File: src/rtl/bounce_pkg.sv
// Shared types and constants for the bouncy-switch emulator: FSM states,
// LFSR geometry and the gap arithmetic used to space the bounce toggles.
package bounce_pkg;

  typedef enum logic [1:0] {
    IDLE   = 2'd0,
    BOUNCE = 2'd1,
    SETTLE = 2'd2
  } state_e;

  localparam int              LFSR_W    = 16;
  localparam logic [15:0]     LFSR_SEED = 16'hACE1;
  // Taps 16,14,13,11 expressed as bit positions 15,13,12,10.
  localparam logic [15:0]     LFSR_TAPS = 16'hB400;
  localparam int              GAP_W     = 17;

  // 17-bit sum so MIN_GAP plus the largest masked addend never wraps.
  function automatic logic [GAP_W-1:0] gap_value(input logic [15:0] min_gap,
                                                 input logic [15:0] mask,
                                                 input logic [15:0] rnd);
    return {1'b0, min_gap} + {1'b0, rnd & mask};
  endfunction

endpackage

File: src/rtl/lfsr16.sv
// 16-bit Fibonacci LFSR that advances every cycle; supplies the random
// addend for bounce gaps.
module lfsr16
  import bounce_pkg::*;
(
  input  logic        clk,
  input  logic        rst_n,
  output logic [15:0] q
);

  logic [LFSR_W-1:0] lfsr_q;
  logic              fb_d;

  assign fb_d = ^(lfsr_q & LFSR_TAPS);

  always_ff @(posedge clk or negedge rst_n) begin
    if (!rst_n) begin
      lfsr_q <= LFSR_SEED;
    end else begin
      lfsr_q <= {lfsr_q[LFSR_W-2:0], fb_d};
    end
  end

  assign q = lfsr_q;

endmodule

File: src/rtl/bounce_gen.sv
// Emulates a bouncy mechanical switch: each requested level change becomes an
// odd burst of spaced toggles followed by a stable hold. Build option:
// BOUNCE_GEN_LFSR_EN adds an LFSR-randomised addend to every toggle gap.
module bounce_gen
  import bounce_pkg::*;
#(
  parameter int          BOUNCE_CNT = 3,
  parameter int          MIN_GAP    = 1000,
  parameter logic [15:0] GAP_MASK   = 16'h0FFF,
  parameter int          SETTLE_CYC = 5000
) (
  input  logic CLK_100M,
  input  logic RST_N,
  input  logic cmd_level,
  output logic sw_out,
  output logic busy,
  output logic done_tick
);

  localparam int          NUM_TOG   = 2 * BOUNCE_CNT + 1;
  localparam int          TOG_W     = $clog2(NUM_TOG + 1);
  localparam int          SET_W     = $clog2(SETTLE_CYC + 1);
  localparam logic [15:0] MIN_GAP_V = 16'(MIN_GAP);

  state_e             state_q;
  logic               target_q;
  logic               sw_q;
  logic               busy_q;
  logic               done_q;
  logic [TOG_W-1:0]   toggles_q;
  logic [GAP_W-1:0]   gap_q;
  logic [SET_W-1:0]   settle_q;
  logic [GAP_W-1:0]   gap_d;

`ifdef BOUNCE_GEN_LFSR_EN
  logic [15:0] lfsr_q;

  lfsr16 u_lfsr (
    .clk   (CLK_100M),
    .rst_n (RST_N),
    .q     (lfsr_q)
  );

  assign gap_d = gap_value(MIN_GAP_V, GAP_MASK, lfsr_q);
`else
  assign gap_d = gap_value(MIN_GAP_V, GAP_MASK, 16'h0000);
`endif

  always_ff @(posedge CLK_100M or negedge RST_N) begin
    if (!RST_N) begin
      state_q   <= IDLE;
      target_q  <= 1'b0;
      sw_q      <= 1'b0;
      busy_q    <= 1'b0;
      done_q    <= 1'b0;
      toggles_q <= '0;
      gap_q     <= '0;
      settle_q  <= '0;
    end else begin
      done_q <= 1'b0;
      case (state_q)
        IDLE: begin
          if (cmd_level != sw_q) begin
            target_q  <= cmd_level;
            toggles_q <= TOG_W'(NUM_TOG);
            gap_q     <= gap_d;
            busy_q    <= 1'b1;
            state_q   <= BOUNCE;
          end
        end
        BOUNCE: begin
          if (gap_q == GAP_W'(1)) begin
            // The last toggle lands on the target by construction (odd count).
            sw_q      <= (toggles_q == TOG_W'(1)) ? target_q : ~sw_q;
            toggles_q <= toggles_q - TOG_W'(1);
            gap_q     <= gap_d;
            if (toggles_q == TOG_W'(1)) begin
              settle_q <= SET_W'(SETTLE_CYC);
              state_q  <= SETTLE;
            end
          end else begin
            gap_q <= gap_q - GAP_W'(1);
          end
        end
        SETTLE: begin
          if (settle_q == SET_W'(1)) begin
            done_q  <= 1'b1;
            busy_q  <= 1'b0;
            state_q <= IDLE;
          end else begin
            settle_q <= settle_q - SET_W'(1);
          end
        end
        default: begin
          state_q <= IDLE;
        end
      endcase
    end
  end

  assign sw_out    = sw_q;
  assign busy      = busy_q;
  assign done_tick = done_q;

endmodule

File: config.mk
export PLATFORM = asap7
export DESIGN_NAME = bounce_gen
export DESIGN_NICKNAME = d
export VERILOG_FILES = /design/src/rtl/bounce_pkg.sv /design/src/rtl/lfsr16.sv /design/src/rtl/bounce_gen.sv
export SDC_FILE = /design/constraint.sdc
export NUM_CORES = 1
export LEC_CHECK = 0
export ABC_AREA = 1
export BUFFER_PORTS_ARGS = -buffer_cell BUFx2_ASAP7_75t_R
export CORE_UTILIZATION = 56
export CORNER = WC
export DETAILED_ROUTE_END_ITERATION = 6
export HOLD_SLACK_MARGIN = 5.0
export PLACE_DENSITY = 0.82
export SETUP_SLACK_MARGIN = 40.0
export SYNTH_ARGS = -nofsm -noshare
export SYNTH_HDL_FRONTEND = slang
export SYNTH_SLANG_ARGS = --single-unit
File: constraint.sdc
# times in ps, capacitances in fF
create_clock -name CLK_100M -period 448 [get_ports CLK_100M]
set_clock_uncertainty 20 [all_clocks]
set_input_delay 89.6 -clock CLK_100M [delete_from_list [all_inputs] [get_ports CLK_100M]]
set_output_delay 89.6 -clock CLK_100M [all_outputs]
set_load 2 [all_outputs]
==> results of run 1 <==
[through the flow]
step	util	hold WS [ps]	instances
6_report	0.7274	13.05	415
5_1_grt	0.7274	7.063	415
4_1_cts	0.7038	11.16	402
3_5_place_dp	0.6582	63.54	373
3_3_place_gp	0.6582	63.65	373
2_1_floorplan	-	41.35	293
[sequential cells by signal, summed over array words and instances, names as in the netlist]
register	cells
busy	1
done_tick	1
gap_q	17
settle_q	13
state_q	2
sw_out	1
target_q	1
toggles_q	3
[kinds of logic (layout without fill, tap and decap cells)]
kind of cell,Yosys count,in the layout,synth area share
and+or+nand+nor,112,112,0.3242
DFF,39,39,0.4009
xor gates and xnor gates,6,6,0.02610
other,1,39,0.001186
buffers and inverters,36,100,0.06208
AOI/OAI and AO/OA,61,61,0.1854
[worst reg2reg max path, stage by stage (launching register included)]
cell and delay (ps):
DFFASRHQNx1 113, NAND2x1 45, NOR2x1 28, NAND3x1 33
OAI21x1 38, NAND2x2 40, BUFx6f 40, OAI21x1 26
NAND2x2 18
[power by group through the flow]
stage	clock network (uW)	registers (uW)	logic, uW
detailed placement	0	93.5	74.1
global route	52.8	91.3	89.2
global placement	0	93.1	73.2
CTS	49.8	90.2	81.5
floorplan	0	94.4	60.9
finish	49.9	90.4	85.2
[what timing repair did]
action / CTS / global route
setup buffers: 21 / 12
gates cloned: 0 / 1
resized for setup: 8 / 11
pin swaps: 10 / 26
setup endpoints to repair: 23 / 25
[cells in the final DEF (no fill, tap or decap), types with 3 or more instances in the layout]
| cell type | count |
|---|---|
| OAI22x1 | 3 |
| NAND2x1 | 28 |
| NAND3x1 | 3 |
| NAND3x2 | 4 |
| INVx1 | 26 |
| OA21x2 | 6 |
| TIEHIx1 | 39 |
| NOR2x2 | 8 |
| BUFx2 | 49 |
| DFFASRHQNx1 | 39 |
| AND3x1 | 6 |
| INVx3 | 4 |
| AO21x1 | 12 |
| BUFx6f | 8 |
| XOR2x2 | 5 |
| BUFx3 | 6 |
| NAND2x2 | 17 |
| AND2x2 | 12 |
| NOR2x1 | 28 |
| AOI21x1 | 6 |
| OAI21x1 | 32 |
[path summary, 6_finish.rpt]
| path | start | end | cells past startpoint |
|---|---|---|---|
| setup / recovery | gap_q[2] | settle_q[6] | 8 |
| min in group asynchronous | RST_N | settle_q[9] | 1 |
| hold / removal | cmd_level | target_q | 2 |
| setup reg to reg | gap_q[2] | settle_q[6] | 8 |
| max in group asynchronous | RST_N | gap_q[4] | 1 |
| hold reg to reg | busy | busy | 1 |
[layer usage]
metal  vias up  global-route usage  routed length, um
M4          10             0.01906                 46
M6           0                   0                  0
M1         971                   -                  -
M7           -                   0                  0
M3         116              0.1674                346
M5           0             0.01902                 11
M2        1411              0.1775                226
[area by class of cell]
class,count,area (um2),area share
repair inverters,1,0.07290,0.001591
inverters,33,1.677,0.03659
clock buffers,7,0.7436,0.01623
tie cells,39,1.706,0.03723
clock inverters,1,0.07290,0.001591
multi-input cells,179,20.18,0.4403
well taps,58,1.691,0.03691
repair buffers,58,4.899,0.1069
flip-flops and latches,39,14.78,0.3226
==> out/results.tsv, run 1 <==
stage	metric	value	unit
setup_path	Worst path max stage delay	113	ps
synthesis	Seq/Total Area, Yosys	0.4009	
grt	first-pass GRT wire length	1028	um
floorplan	Initial Util	0.5853	
clocking	clk sinks	39	
routing	Post-Route WL	630	um
floorplan	FP Rows	29	
routing	ANT nets after route	0	
outcome	status	complete, no violations	
synthesis	synthesized area per cell	0.1446	um2
clocking	CTS tree	done	
routing	drt wl/cell	1.518	um
setup_path	crit-path leading delay family	simple AND/OR/NAND/NOR gates	
synthesis	Synth top area share	0.4009	
cells_and_area	P&R area growth vs syn	24.28	%
clocking	CTS H-tree lvls	2	
routing	DR iter-0 viols	59	
clocking	TritonCTS buffer count	5	
power	cell-internal power	142.2	uW
grt	largest net degree at the start of global routing	40	
cells_and_area	Fill cells	291	
power	Tot Pwr	225.5	uW
power	Comb pwr share	0.378	
setup_path	Startpoint Class	register	
clocking	Clk pin slew, worst setup/hold paths	63	ps
sta	Slew Limit Headroom	0.1666	
power	Clk pwr share	0.221	
sta	minimum clock period	431.2	ps
synthesis	Netlist Area Pre-Place	36.87	um2
synthesis	Synth Flop Type	DFFASRHQNx1	
sta	Slew @ Worst Pin	266.7	ps
sta	Setup WS post-layout	16.84	ps
clocking	root buffer cell	BUFx2	
synthesis	most common cell in the synthesized netlist	DFFASRHQNx1	
floorplan	core area	63.00	um2
sta	RSZ-0062 raised after global routing	yes	
routing	routed vias	2508	
synthesis	register bit total from synthesis	39	
clocking	Clk Latency, worst-skew pair	83	ps
power	Psw	82.76	uW
synthesis	asr flop ratio synth	1.000	
power	Worst IR Drop VDD	1.669	mV
setup_path	CP Class	register to register	
place	IO buf count	5	
place	pre-CTS WS	-10.69	ps
sta	setup total negative slack	0	ps
setup_path	Max FO, Critical Path	8	
sta	final hold vios	0	
clocking	deepest clock path buffer count	2	
floorplan	die height	10.11	um
sta	number of setup violations in the final report	0	
setup_path	sequence of cells on the critical path	NAND2x1 > NOR2x1 > NAND3x1 > OAI21x1 > NAND2x2 > BUFx6f > OAI21x1 > NAND2x2	
synthesis	Post-Synthesis Cells	255	
power	Lkg Pwr	0.5117	uW
place	hpwl dp	421.3	um
synthesis	most frequent cells after synthesis	DFFASRHQNx1, NOR2x1, OAI21x1, NAND2x1, INVx1	
flow_run	Max Cap Violations	0	
place	Area after DPL	41.47	um2
setup_path	CP required	480	ps
synthesis	top post-synthesis cells by area	DFFASRHQNx1, OAI21x1, NOR2x1	
floorplan	Die Width	10.11	um
grt	Congestion Overflow GR	0	
grt	All-Layer GR Usage	0.07901	
synthesis	area leader, netlist	DFFASRHQNx1	
power	switching share of total power	0.3671	
power	P per Cell Area	4920	nW/um2
hold_path	Hold WC Path Type	input pin to register	
cells_and_area	post-layout net count	359	
grt	vias in the first global route	2326	
routing	vias per cell	6.043	
setup_path	Arr. time, crit path	463	ps
place	routability cong.	0.5418	
floorplan	DIE AREA	102.3	um2
routing	DR pass1 iterations	2	
sta	final worst path period share	0.9624	
setup_path	FF-to-FF setup slack	17	ps
clocking	CTS Hold Bufs	0	
floorplan	I/O pin total	6	
setup_path	CP bufs+invs	1	
synthesis	Yosys cell types	30	
setup_path	worst-path cell with the longest stage delay	DFFASRHQNx1	
setup_path	critical path endpoint category	register	
cells_and_area	fin area	45.82	um2
sta	Fmax	2.319	GHz
sta	Final Max Slew Viols	0	
power	Flop pwr share	0.401	
cells_and_area	Ant. Diodes	0	
synthesis	synth warn	1	
cells_and_area	share of layout cells above drive strength 1	0.3613	
routing	DR DRC count	0	
Power figures use the tool's default switching activity.
==> inputs of run 2 (changes only) <==
--- a/config.mk
+++ b/config.mk
@@ -9,2 +9,3 @@
 export BUFFER_PORTS_ARGS = -buffer_cell BUFx2_ASAP7_75t_R
+export CORE_ASPECT_RATIO = 2
 export CORE_UTILIZATION = 56
==> constraint.sdc (replaced) <==
# times in ps, capacitances in fF
create_clock -name CLK_100M -period 448 [get_ports CLK_100M]
set_clock_uncertainty 20 [all_clocks]
set_input_delay 0 -clock CLK_100M [delete_from_list [all_inputs] [get_ports CLK_100M]]
set_output_delay 0 -clock CLK_100M [all_outputs]
set_load 2 [all_outputs]
==> out/results.tsv, run 2 (same netlist as run 1, synthesis figures left out) <==
stage	metric	value	unit	change
clocking	CTS H-tree lvls	2		unchanged
grt	Congestion Overflow GR	0		unchanged
routing	DR iter-0 viols	41		-31%
place	hpwl dp	420.8	um	-0.12%
setup_path	Startpoint Class	register		
power	Lkg Pwr	0.5064	uW	-1.0%
sta	Slew Limit Headroom	0.5718		+0.4052
clocking	TritonCTS buffer count	5		unchanged
routing	ANT nets after route	0		unchanged
clocking	CTS tree	done		
grt	M3 Track Usage GR	0.1720		+0.004560
sta	number of setup violations in the final report	0		unchanged
cells_and_area	Ant. Diodes	0		unchanged
floorplan	Initial Util	0.5735		-0.01182
clocking	clk sinks	39		unchanged
place	routability cong.	0.5033		-7.1%
grt	grt peak-use layer	M3		
grt	first-pass GRT wire length	1056	um	+2.7%
sta	final hold vios	0		unchanged
setup_path	Max FO, Critical Path	8		unchanged
cells_and_area	Fill cells	306		+5.2%
sta	RSZ-0062 raised after global routing	yes		
grt	vias in the first global route	2401		+3.2%
hold_path	Hold WC Path Type	input pin to async pin		
floorplan	DIE AREA	104.2	um2	+1.9%
cells_and_area	max reg flops	17		unchanged
routing	Post-Route WL	606	um	-3.8%
flow_run	Max Cap Violations	0		unchanged
routing	drt wl/cell	1.353	um	-11%
power	Comb pwr share	0.373		-0.005
cells_and_area	post-layout net count	366		+1.9%
setup_path	Arr. time, crit path	451	ps	-12 ps
routing	routed vias	2480		-1.1%
grt	All-Layer GR Usage	0.07795		-0.001060
power	Worst IR Drop VDD	4.984	mV	+200%
routing	DR DRC count	0		unchanged
floorplan	core area	64.30	um2	+2.1%
setup_path	critical path endpoint category	register		
clocking	deepest clock path buffer count	2		unchanged
power	switching share of total power	0.3542		-0.01283
cells_and_area	fin area	46.83	um2	+2.2%
grt	GR Util M2	0.1629		-0.01453
clocking	Clk Latency, worst-skew pair	81	ps	-2 ps
place	Area after DPL	42.22	um2	+1.8%
outcome	status	complete, no violations		
routing	vias per cell	5.536		-8.4%
place	IO buf count	5		unchanged
setup_path	CP required	482	ps	+2 ps
floorplan	I/O pin total	6		unchanged
sta	Slew @ Worst Pin	137.0	ps	-129.7 ps
cells_and_area	P&R area growth vs syn	27.01	%	
setup_path	sequence of cells on the critical path	INVx1 > NOR2x1 > NAND2x1 > NAND2x1 > NAND2x2 > BUFx6f > OAI21x1 > NAND2x2		
setup_path	CP Class	register to register		
sta	Fmax	2.398	GHz	+3.4%
routing	DR pass1 iterations	5		+3
cells_and_area	most frequent cells in the layout	BUFx2, DFFASRHQNx1, TIEHIx1, OAI21x1, NOR2x1		
cells_and_area	Final Util	0.7283		+0.0009670
power	Psw	80.57	uW	-2.6%
power	Flop pwr share	0.398		-0.003
cells_and_area	share of layout cells above drive strength 1	0.3681		+0.006787
power	cell-internal power	146.4	uW	+2.9%
cells_and_area	Top reg by flops	gap_q		
setup_path	Worst path max stage delay	97	ps	-15 ps
floorplan	FP Rows	42		+45%
floorplan	die height	13.47	um	+33%
grt	M4 Use GR	0.01723		-0.001825
cells_and_area	most common cell after layout, fill and taps aside	BUFx2		
power	P per Cell Area	4857	nW/um2	-1.3%
setup_path	crit-path leading delay family	simple AND/OR/NAND/NOR gates		
power	Clk pwr share	0.229		+0.008
sta	minimum clock period	417.1	ps	-14.10 ps
sta	Final Max Slew Viols	0		unchanged
clocking	root buffer cell	BUFx4		
floorplan	Die Width	7.737	um	-24%
grt	largest net degree at the start of global routing	40		unchanged
cells_and_area	Largest regs	gap_q: 17 flops, settle_q: 13 flops, toggles_q: 3 flops		
clocking	Clk pin slew, worst setup/hold paths	35	ps	-28 ps
setup_path	CP bufs+invs	2		+1
setup_path	worst-path cell with the longest stage delay	DFFASRHQNx1		
sta	final worst path period share	0.9309		-0.03148
## run 2: cell types whose count changed in the layout (fill, tap and decap cells not counted), sizes merged
cell	previous run	this run
INV	35	34
BUF	65	73
## run 2: power groups by stage
stage,registers (uW),logic (uW),clock network (uW)
after floorplan,94.4,60.9,0
after global placement,93.1,72.6,0
after detailed placement,93.4,74.1,0
after CTS,90.5,83.4,52.2
after global routing,91.4,89.5,55.0
final,90.5,84.9,52.0
## run 2: stage by stage
step	setup slack (ps)	total power, uW	TNS (ps)	hold WS (ps)	instances
finish	30.94	227.5	0	5.840	448
global route	18.76	236.0	0	11.80	448
CTS	39.45	226.1	0	11.08	441
detailed placement	-8.509	167.5	-57.64	21.38	398
global placement	0.3049	165.7	0	20.25	398
floorplan	7.640	155.3	0	-48.25	293
## run 2: worst min-delay path, cell delays in order
cell	delay, ps
BUFx2	19
BUFx2	23
BUFx2	23
BUFx2	23
BUFx2	24
BUFx6f	45
## run 2: what timing repair did
item / in CTS / in global routing
endpoints found under the hold margin: 41 / 0
hold buffers: 9 / 0
gates cloned: 1 / 0
pin swaps: 13 / 12
endpoints found under the setup margin: 23 / 24
setup buffers: 25 / 7
## run 2: layout make-up
| type | instances | area, um2 | share of cell area |
|---|---|---|---|
| Tap cell | 84 | 2.449 | 0.05230 |
| Timing Repair Buffer | 65 | 5.293 | 0.1130 |
| Multi-Input combinational cell | 179 | 20.00 | 0.4271 |
| Tie cell | 39 | 1.706 | 0.03643 |
| Timing Repair inverter | 1 | 0.05832 | 0.001245 |
| Clock buffer | 8 | 0.8602 | 0.01837 |
| Inverter | 33 | 1.677 | 0.03580 |
| Sequential cell | 39 | 14.78 | 0.3157 |
## run 2: path summary, 6_finish.rpt
check                                   from     endpoint  slack [ps]  cells after the start
worst min register to register     gap_q[15]    gap_q[15]          64                      1
worst min-delay path                   RST_N  settle_q[7]           6                      6
min in group CLK_100M              cmd_level     target_q          34                      6
max in group asynchronous              RST_N   state_q[1]         352                      6
worst max-delay path            toggles_q[1]  settle_q[6]          31                      8
worst max register to register  toggles_q[1]  settle_q[6]          31                      8
## run 2: routing by layer
layer / part of all wire / routed length [um]
M6: 0 / 0
M7: 0 / 0
M4: 0.066 / 40
M5: 0.018 / 11
M3: 0.57 / 345
M2: 0.34 / 208
